File: src/rtl/uart_tx_feeder.sv
// uart_tx_feeder: FIFO-buffered byte feeder that launches queued bytes into an idle UART Tx.
module uart_tx_feeder #(
  parameter int DATA_WIDTH  = 8,
  parameter int DEPTH_LOG2  = 4,
  parameter int ACK_TIMEOUT = 15
) (
  input  logic                  clk,
  input  logic                  rst,
  input  logic                  wr_valid,
  input  logic [DATA_WIDTH-1:0] wr_data,
  input  logic                  clr_overflow,
  input  logic                  tx_busy,
  output logic                  tx_start,
  output logic [DATA_WIDTH-1:0] tx_data,
  output logic [DEPTH_LOG2:0]   level,
  output logic                  empty,
  output logic                  full,
  output logic                  overflow
);
  localparam int DEPTH = 1 << DEPTH_LOG2;
  localparam logic [DEPTH_LOG2:0] DEPTH_L = DEPTH[DEPTH_LOG2:0];
  localparam logic [7:0] ACK_T = ACK_TIMEOUT[7:0];
  typedef enum logic [1:0] {IDLE, WAIT_ACK, WAIT_DONE} state_t;
  state_t state, state_nx;
  logic [DATA_WIDTH-1:0] mem [DEPTH];
  logic [DEPTH_LOG2-1:0] wr_ptr, rd_ptr;
  logic [7:0] ack_cnt;
  logic push, pop, ack_wait, ack_expired;
  assign empty = level == '0;
  assign full  = level == DEPTH_L;
  // A pop never frees space for a same-cycle write: full is the registered view.
  assign push  = wr_valid && !full;
  always_comb begin
    pop         = state == IDLE && !empty && !tx_busy;
    ack_wait    = state == WAIT_ACK && !tx_busy;
    ack_expired = ack_wait && (ack_cnt + 8'd1) == ACK_T;
  end
  always_comb begin
    state_nx = state;
    state_nx = state == IDLE     ? (pop ? WAIT_ACK : IDLE) :
               state == WAIT_ACK ? (tx_busy ? WAIT_DONE : ack_expired ? IDLE : WAIT_ACK) :
                                   (tx_busy ? WAIT_DONE : IDLE);
  end
  always_ff @(posedge clk or posedge rst)
    if (rst) state <= IDLE;
    else     state <= state_nx;
  always_ff @(posedge clk)
    if (push) mem[wr_ptr] <= wr_data;
  always_ff @(posedge clk or posedge rst)
    if (rst) begin
      wr_ptr   <= '0;
      rd_ptr   <= '0;
      level    <= '0;
      overflow <= 1'b0;
      tx_start <= 1'b0;
      tx_data  <= '0;
      ack_cnt  <= '0;
    end else begin
      if (push) wr_ptr <= wr_ptr + 1'b1;
      if (pop) rd_ptr <= rd_ptr + 1'b1;
      if (push && !pop) level <= level + 1'b1;
      else if (!push && pop) level <= level - 1'b1;
      if (wr_valid && full) overflow <= 1'b1;
      else if (clr_overflow) overflow <= 1'b0;
      tx_start <= pop;
      if (pop) tx_data <= mem[rd_ptr];
      ack_cnt <= pop ? 8'd0 : ack_wait ? ack_cnt + 8'd1 : ack_cnt;
    end
endmodule

File: config.mk
export PLATFORM = ihp-sg13g2
export DESIGN_NAME = uart_tx_feeder
export DESIGN_NICKNAME = d
export VERILOG_FILES = /design/src/rtl/uart_tx_feeder.sv
export SDC_FILE = /design/constraint.sdc
export NUM_CORES = 1
export LEC_CHECK = 0
export ABC_AREA = 1
export BUFFER_PORTS_ARGS = -buffer_cell sg13g2_buf_2
export CELL_PAD_IN_SITES_DETAIL_PLACEMENT = 1
export CELL_PAD_IN_SITES_GLOBAL_PLACEMENT = 1
export CORE_UTILIZATION = 50
export DETAILED_ROUTE_END_ITERATION = 10
export GPL_ROUTABILITY_DRIVEN = 0
export PLACE_DENSITY_LB_ADDON = 0.2
export RECOVER_POWER = 25
export SKIP_CTS_REPAIR_TIMING = 1
export SLEW_MARGIN = 10
export SYNTH_ARGS = -nofsm -noshare
export SYNTH_HDL_FRONTEND = slang
export SYNTH_SLANG_ARGS = --single-unit
export TNS_END_PERCENT = 1
File: constraint.sdc
create_clock -name clk -period 2.2 [get_ports clk]
set_clock_uncertainty 0.15 [all_clocks]
set_input_delay 0.44 -clock clk [delete_from_list [all_inputs] [get_ports clk]]
set_output_delay 0.44 -clock clk [all_outputs]
set_load 0.05 [all_outputs]
==> out/metrics.yaml, run 1 <==
status:
  run_status: "finished with violations"
  failed_checks: "max-fanout violations"
setup_path:
  slowest_stage: "dfrbpq_1"
  rr_startpoint: "level[2]$_DFFE_PP0P_"
  reg2reg_setup_slack_ns: 0.38
  crit_path_start_kind: "flop"
  critPathRequiredTime_ns: 2.29
  cp.arrival_ns: 1.90
  crit_top_cell: "nor2_1"
  cp-end-kind: "flop"
  cp_max_fo: 8
  path_class: "reg -> reg"
  path_cells: "nor2_1 -> nand2_2 -> nor2b_2 -> nor2b_2 -> inv_8 -> nor2_1 -> inv_2 -> nor2_2 -> inv_2 -> nor2_2 -> buf_1 -> nor2_1 -> a21oi_1"
  cpPeakStageDelay_ns: 0.24
  r2r-end: "mem[15][3]$_DFFE_PP_"
  r2r_cells: 13
timing:
  final_max_slew_viol_count: 0
  slew-limit-headroom: 0.866
  tightest_slew_ns: 0.337
  drv_fanout: 1
  hold_viol: 0
  min_period_ns: 1.82
  setup_viol: 0
  rsz0062_at_grt: "false"
  final.setup.tns_ns: 0
  finalCritPeriodShare: 0.826
  fmax_mhz: 550
  fin_ws_ns: 0.382
power_and_ir_drop:
  p_int_mw: 8.90
  combPwrFrac: 0.246
  clock_power_share: 0.253
  netSwitchingFraction: 0.280
  ir_worst_vdd_mv: 12.6
  power.density_nw_per_um2: 748
  pwr-share-seq: 0.500
  power.net_switching_mw: 3.46
  p_leak_nw: 629
hold_path:
  hold_path.class: "in -> reg"
  min_from: "clr_overflow"
  worst_hold_path.endpoint: "overflow$_DFFE_PP0P_"
  hold_depth: 2
die:
  core-area_sq_um: 26800
  dieHeight_um: 201
  ios: 30
  die_area_sq_um: 40200
  rows: 43
  nWellTaps: 0
  die_w_um: 201
  start_util: 0.511
run:
  maxCapViolations: 0
placement:
  pre_cts_slack_ns: 0.362
  dp_cells: 1020
  port_buffers: 29
  hpwl_um: 22200
global_routing:
  grt_max_degree: 17
  antenna_found_initial: 0
  grt_usage: 0.102
  grt_first_pass_wirelength_um: 46900
  grt_pass1_vias: 6741
  grt_overflow: 0
logic_synthesis:
  synth_flop_cell: "dfrbpq_1"
  yosysTopAreaCellShare: 0.575
  syn_avg_cell_area_sq_um: 16.5
  synth_warnings: 1
  netlist_area_sq_um: 13700
  ys_ff_latch: 161
  ys_seq_area_frac: 0.575
  yosysUniqueCellTypes: 30
  synth_area_leader_cell: "dfrbpq_1"
  synth_area_leaders: "dfrbpq_1, o21ai_1, nand2_1"
  synth_cells: 830
clock_tree:
  clkTransAtPathRegs_ns: 0.03
  cts_buffer_depth: 3
  cts_tree: "done"
  cts_made_buffers: 49
  cts_num_sinks: 161
  htreeDepth: 5
  cts_root_buf: "buf_8"
  clock_latency_ns: 0.37
finish:
  fin_nets: 1084
  fin_cells: 1070
  syn2layout_area_growth_pct: 20.4
  drive_gt1_frac: 0.0963
  antenna_cells: 0
route:
  via_per_inst: 5.99
  drc_errors: 0
  wl_per_cell_um: 27.9
  vias: 6413
  drt-total-wl_um: 29900
  postRouteAntennaNets: 0
  first_pass_iters: 4
  drt_first_iter_violations: 298
kinds of logic after synthesis:
kind of cell           share of synthesized area
AO/OA/AOI/OAI                              0.155
XOR/XNOR                                  0.0116
flip-flops                                 0.575
buffers and inverters                     0.0547
other                                   0.000529
AND/OR/NAND/NOR                            0.203
how the worst max path moves through the flow:
stage          slack [ns]                endpoint                   from  cells past startpoint
2_1_floorplan        0.58    mem[15][6]$_DFFE_PP_   level[2]$_DFFE_PP0P_                     14
3_3_place_gp         0.42    mem[15][1]$_DFFE_PP_               wr_valid                     11
3_5_place_dp         0.36    mem[15][3]$_DFFE_PP_               wr_valid                     11
4_1_cts              0.39  tx_data[4]$_DFFE_PP0P_  rd_ptr[0]$_DFFE_PP0P_                      9
5_1_grt              0.24    mem[15][1]$_DFFE_PP_   level[2]$_DFFE_PP0P_                     13
6_report             0.38    mem[15][3]$_DFFE_PP_   level[2]$_DFFE_PP0P_                     13
sequential cells by signal (all words and copies together), names as in the netlist:
signal    count
wr_ptr        4
rd_ptr        4
state         2
level         5
overflow      1
tx_start      1
ack_cnt       8
mem         128
tx_data       8
routing by layer:
metal,track usage,wire (um)
Metal4,0.000998,950
Metal2,0.265,16200
Metal5,0,2
Metal3,0.154,12700
power groups by stage:
stage / Combinational (mW) / Sequential (mW) / Clock, mW
finish: 3.04 / 6.18 / 3.13
global route: 3.41 / 6.28 / 3.29
CTS: 3.06 / 6.19 / 3.15
detailed placement: 3.01 / 6.21 / 0
global placement: 2.87 / 6.16 / 0
floorplan: 1.99 / 6.21 / 0
critical path: cells and delay by family, from the launching register on:
family | cells | cell delay, ns
simple gates | 8 | 0.82
compound gates | 1 | 0.07
buf+inv | 4 | 0.40
flops | 1 | 0.24
synthesized netlist by cell type, types with 2 or more instances:
master	count
nand2_2	15
xnor2_1	10
inv_2	4
buf_2	16
nor3_2	3
nor2_1	31
a21o_1	8
a22oi_1	14
a21oi_2	2
a21oi_1	59
a221oi_1	3
o21ai_1	139
buf_8	2
nand3_1	69
nand2_1	153
and2_1	2
nor3_1	2
nor2b_1	3
nor2b_2	2
buf_1	24
dfrbpq_1	161
buf_4	7
inv_1	43
nand2b_1	44
nor2_2	9
cells in the final DEF (no fill, tap or decap), drive strengths merged:
master,netlist,layout
a221oi,3,3
tiehi,1,128
nand3,69,69
nand2,168,168
nor3,5,5
o21ai,139,139
xnor2,10,10
a22oi,14,14
dfrbpq,161,161
and3,1,1
and2,2,2
inv,48,49
nor2,40,40
a21o,8,8
nor4,1,1
xor2,1,1
nor2b,5,5
a21oi,61,61
nand2b,44,44
buf,49,161
area by class of cell:
cell class,instances,area [sq um]
Fill cell,1766,10300
Sequential cell,161,7890
Multi-Input combinational cell,571,5050
Clock buffer,49,1500
Tie cell,128,929
Timing Repair Buffer,112,853
Inverter,48,279
Clock inverter,1,5.44
per-stage QoR:
step	power, mW	hold WS, ns	area, sq um	util
after floorplan	8.20	0.116	14600	-
after global placement	9.02	0.126	15000	0.560
after detailed placement	9.22	0.129	15000	0.560
after CTS	12.4	0.0500	16500	0.616
after global routing	13.0	0.0428	16500	0.615
final	12.4	0.0757	16500	0.615
(Power assumes the default switching activity.)
==> run 2: changes to the inputs <==
Settings changed: CORE_UTILIZATION 50 to 44.
Clock period 2.2 ns to 1.5 ns, I/O delays scaled along.
==> run 2 against run 1 <==
Net effect: critical path type unchanged; the run still ends with max-fanout violations unresolved; critical endpoint is now mem[6][6]$_DFFE_PP_; fmax up 23%; global-route usage down 1.3 points; first-iteration DRC count down 26%; sequential share of layout area down 2.7 points; wire length down 1.9%.
==> out/metrics.yaml, run 2 (synthesized netlist as in run 1, its figures left out) <==
route:
  via_per_inst: 5.67
  drt-total-wl_um: 29300
  postRouteAntennaNets: 0
  vias: 6345
  drc_errors: 0
  wl_per_cell_um: 26.2
  drt_first_iter_violations: 220
  first_pass_iters: 4
timing:
  setup_viol: 0
  min_period_ns: 1.48
  final_max_slew_viol_count: 0
  hold_viol: 0
  finalCritPeriodShare: 0.985
  tightest_slew_ns: 0.274
  fmax_mhz: 677
  rsz0062_at_grt: "true"
  slew-limit-headroom: 0.891
  drv_fanout: 1
hold_path:
  hold_path.class: "in -> reg"
  hold_depth: 3
global_routing:
  antenna_found_initial: 0
  grt_usage: 0.0888
  grt_overflow: 0
  grt_max_degree: 17
  grt_pass1_vias: 6784
  grt_first_pass_wirelength_um: 45800
placement:
  dp_cells: 1050
  postPlaceCellArea_sq_um: 15700
  port_buffers: 29
  hpwl_um: 21600
run:
  maxCapViolations: 0
die:
  ios: 30
  core-area_sq_um: 30600
  die_w_um: 212
  nWellTaps: 0
  start_util: 0.448
  dieHeight_um: 212
  die_area_sq_um: 44700
  rows: 46
finish:
  antenna_cells: 0
  nFillCells: 2042
  drive_gt1_frac: 0.174
  largest_reg_flops: 128
  top_register: "mem"
  fin_nets: 1132
  multi_input_area_sq_um: 5090
  fin_cells: 1119
  reg_top3: "mem x128, ack_cnt x8, tx_data x8"
  syn2layout_area_growth_pct: 27.9
  final_cell_mix: "dfrbpq_1, nand2_1, o21ai_1"
  regArea_sq_um: 7900
  stdcell_area_sq_um: 17500
  final_common_cell: "dfrbpq_1"
clock_tree:
  htreeDepth: 5
  cts_num_sinks: 161
  cts_buffer_depth: 3
  clock_latency_ns: 0.38
  cts_tree: "done"
  clkTransAtPathRegs_ns: 0.03
  cts_made_buffers: 49
  cts_root_buf: "buf_8"
power_and_ir_drop:
  ir_worst_vdd_mv: 14.7
  power.density_nw_per_um2: 1060
  p_leak_nw: 823
setup_path:
  critPathRequiredTime_ns: 1.59
  cp-end-kind: "flop"
  cp_max_fo: 6
  cp.arrival_ns: 1.57
  path_class: "reg -> reg"
  crit_path_start_kind: "flop"
  r2r_cells: 11
status:
  run_status: "finished with violations"
  failed_checks: "max-fanout violations"
run 2: final timing paths:
path | start | to | slack [ns]
min in group asynchronous | rst | overflow$_DFFE_PP0P_ | 0.08
min reg2reg | mem[11][4]$_DFFE_PP_ | mem[11][4]$_DFFE_PP_ | 0.14
max in group asynchronous | rst | tx_data[2]$_DFFE_PP0P_ | 0.78
min | wr_data[5] | mem[12][5]$_DFFE_PP_ | 0.07
max reg2reg | level[1]$_DFFE_PP0P_ | mem[6][6]$_DFFE_PP_ | 0.02
max | level[1]$_DFFE_PP0P_ | mem[6][6]$_DFFE_PP_ | 0.02
run 2: final cells by class:
cell class	count	area share
Clock buffer	50	0.0862
Timing Repair Buffer	160	0.104
Inverter	48	0.0161
Sequential cell	161	0.450
Multi-Input combinational cell	571	0.290
Tie cell	128	0.0530
Clock inverter	1	0.000310
run 2: through the flow:
stage	setup WS [ns]	total power, mW	setup TNS [ns]	hold slack, ns	utilization
floorplan	-0.0149	12.0	-0.0469	0.116	-
global placement	-0.0218	13.7	-0.0740	0.125	0.512
detailed placement	-0.0544	13.8	-0.523	0.129	0.512
CTS	-0.125	18.5	-0.405	-0.0992	0.561
global route	-0.0994	19.6	-2.53	0.0557	0.573
finish	0.0221	18.6	0	0.0675	0.573
run 2: worst max-delay path, cell delays in order (launching register included):
cell	delay (ns)
dfrbpq_2	0.19
nor2_2	0.04
nand2_2	0.04
nor2b_2	0.04
nor2b_2	0.15
inv_8	0.05
buf_1	0.09
nor3_2	0.09
buf_8	0.11
nand2_2	0.16
buf_4	0.15
o21ai_1	0.08
run 2: metal layers:
layer | vias to the layer above | wire length [um] | GRT usage
Metal1 | 3359 | - | -
Metal2 | 2917 | 15900 | 0.219
Metal3 | 69 | 12900 | 0.144
Metal4 | 0 | 416 | 0
Metal5 | - | 0 | 0
run 2: power breakdown:
| part | switching, mW | total [mW] | internal, mW |
|---|---|---|---|
| clock | 1.44 | 4.61 | 3.17 |
| sequential | 0.660 | 9.02 | 8.36 |
| combinational | 2.99 | 4.96 | 1.96 |
| total | 5.09 | 18.6 | 13.5 |
==> run 3: changes to the inputs <==
Settings changed: CORE_MARGIN from default to 24.
==> run 3 against run 2 <==
Net effect: first-iteration DRC count fell by 6.4%; setup slack gained 0.00098 ns; core utilization is 0.089 points lower; critical path type unchanged; critical path depth is 2 higher; fmax about the same; sequential power hardly changed; the run still ends with max-fanout violations unresolved; count of clock-buffer cells in the layout unchanged; sequential share of layout area grew 0.080 points; global-route usage down 1.0 points.
==> out/metrics.yaml, run 3 (synthesized netlist as in run 1, its figures left out) <==
die:
  core-area_sq_um: 30600
  die_w_um: 225
  start_util: 0.448
  ios: 30
  die_area_sq_um: 50400
  dieHeight_um: 225
  rows: 46
  nWellTaps: 0
setup_path:
  path_cells: "nor2_2 -> nand2_2 -> nor2b_2 -> nor2b_2 -> inv_8 -> nor2_2 -> inv_2 -> nor2_2 -> inv_2 -> nor2_2 -> buf_8 -> nor2_2 -> a21oi_2"
  crit_top_cell: "nor2_2"
  slowest_stage: "dfrbpq_2"
  cp_num_buf_inv: 4
  cp.arrival_ns: 1.57
  cp-end-kind: "flop"
  cpPeakStageDelay_ns: 0.19
  r2r_cells: 13
  path_class: "reg -> reg"
  critPathTopFamily: "simple AND/OR/NAND/NOR gates"
  crit_path_start_kind: "flop"
  cp_max_fo: 8
  cp_num_cells: 13
  critPathRequiredTime_ns: 1.59
route:
  via_per_inst: 5.61
  drc_errors: 0
  vias: 6313
  dr_wl_metal4_um: 467
  wl_metal2_um: 16300
  drt-total-wl_um: 29700
  wl_per_cell_um: 26.4
  wl_metal3_um: 12900
  postRouteAntennaNets: 0
  drt_first_iter_violations: 206
  first_pass_iters: 4
timing:
  rsz0062_at_grt: "true"
  slew-limit-headroom: 0.872
  fmax_mhz: 677
  drv_fanout: 1
  setup_viol: 0
  min_period_ns: 1.48
  final_max_slew_viol_count: 0
  finalCritPeriodShare: 0.985
  tightest_slew_ns: 0.322
  fin_ws_ns: 0.0231
  hold_viol: 0
power_and_ir_drop:
  ir_worst_vdd_mv: 35.0
  p_leak_nw: 822
  power.density_nw_per_um2: 1070
finish:
  drive_gt1_frac: 0.177
  final_cell_mix: "dfrbpq_1, nand2_1, o21ai_1"
  top_register: "mem"
  final_common_cell: "dfrbpq_1"
  fin_nets: 1138
  largest_reg_flops: 128
  syn2layout_area_growth_pct: 27.7
  antenna_cells: 0
  stdcell_area_sq_um: 17500
  reg_top3: "mem x128, ack_cnt x8, tx_data x8"
placement:
  hpwl_um: 22100
  postPlaceCellArea_sq_um: 15600
  port_buffers: 29
  pre_cts_slack_ns: -0.0698
clock_tree:
  cts_made_buffers: 49
  cts_buffer_depth: 3
  cts_root_buf: "buf_8"
  cts_tree: "done"
  htreeDepth: 5
  clock_latency_ns: 0.37
  cts_num_sinks: 161
  clkTransAtPathRegs_ns: 0.03
global_routing:
  grt_overflow: 0
  grt_max_degree: 17
  use_metal3: 0.125
  top_usage_layer: "Metal2"
  grt_use_metal4: 0
  grt_pass1_vias: 6843
  grt_first_pass_wirelength_um: 46000
  antenna_found_initial: 0
  use_metal2: 0.198
  grt_usage: 0.0787
hold_path:
  hold_path.class: "in -> reg"
  hold_depth: 4
status:
  run_status: "finished with violations"
  failed_checks: "max-fanout violations"
run:
  maxCapViolations: 0
run 3: per-stage QoR:
stage	util	setup TNS, ns	hold WS, ns	instances	power [mW]
3_5_place_dp	0.510	-0.498	0.129	1057	13.9
4_1_cts	0.560	-0.186	-0.0998	1108	18.6
6_report	0.572	0	0.0555	1125	18.7
2_1_floorplan	-	-0.0469	0.116	957	12.0
3_3_place_gp	0.510	-0.188	0.125	1057	13.7
5_1_grt	0.572	-0.395	0.0590	1125	19.6
run 3: worst register-to-register path, stage delays in order, from the launching register on:
cell and delay, ns:
dfrbpq_2 0.19, nor2_2 0.04, nand2_2 0.04, nor2b_2 0.04
nor2b_2 0.15, inv_8 0.05, nor2_2 0.07, inv_2 0.05
nor2_2 0.11, inv_2 0.05, nor2_2 0.17, buf_8 0.15
nor2_2 0.04, a21oi_2 0.06
run 3: where the power goes:
part	switching [mW]	total [mW]	internal [mW]
Combinational	3.07	5.02	1.96
Clock	1.45	4.62	3.17
Sequential	0.665	9.03	8.36
Total	5.18	18.7	13.5
run 3: per-layer routing:
metal   vias up  share of wire
Metal1     3365              -
Metal4        2          0.016
Metal2     2894           0.55
Metal5        -        0.00061
Metal3       52           0.43
run 3: path summary, 6_finish.rpt:
check	start	endpoint	slack, ns
hold reg to reg	mem[4][7]$_DFFE_PP_	mem[4][7]$_DFFE_PP_	0.13
min in group asynchronous	rst	overflow$_DFFE_PP0P_	0.17
setup / recovery	level[1]$_DFFE_PP0P_	mem[15][1]$_DFFE_PP_	0.02
hold / removal	tx_busy	ack_cnt[5]$_DFFE_PP0P_	0.06
max in group asynchronous	rst	rd_ptr[2]$_DFFE_PP0P_	0.72
setup reg to reg	level[1]$_DFFE_PP0P_	mem[15][1]$_DFFE_PP_	0.02
run 3: layout make-up:
cell class / instances / area, sq um
fillers: 2038 / 13100
flip-flops and latches: 161 / 7900
multi-input cells: 571 / 5130
repair buffers: 166 / 1750
clock buffers: 50 / 1510
tie cells: 128 / 929
inverters: 48 / 290
clock inverters: 1 / 5.44
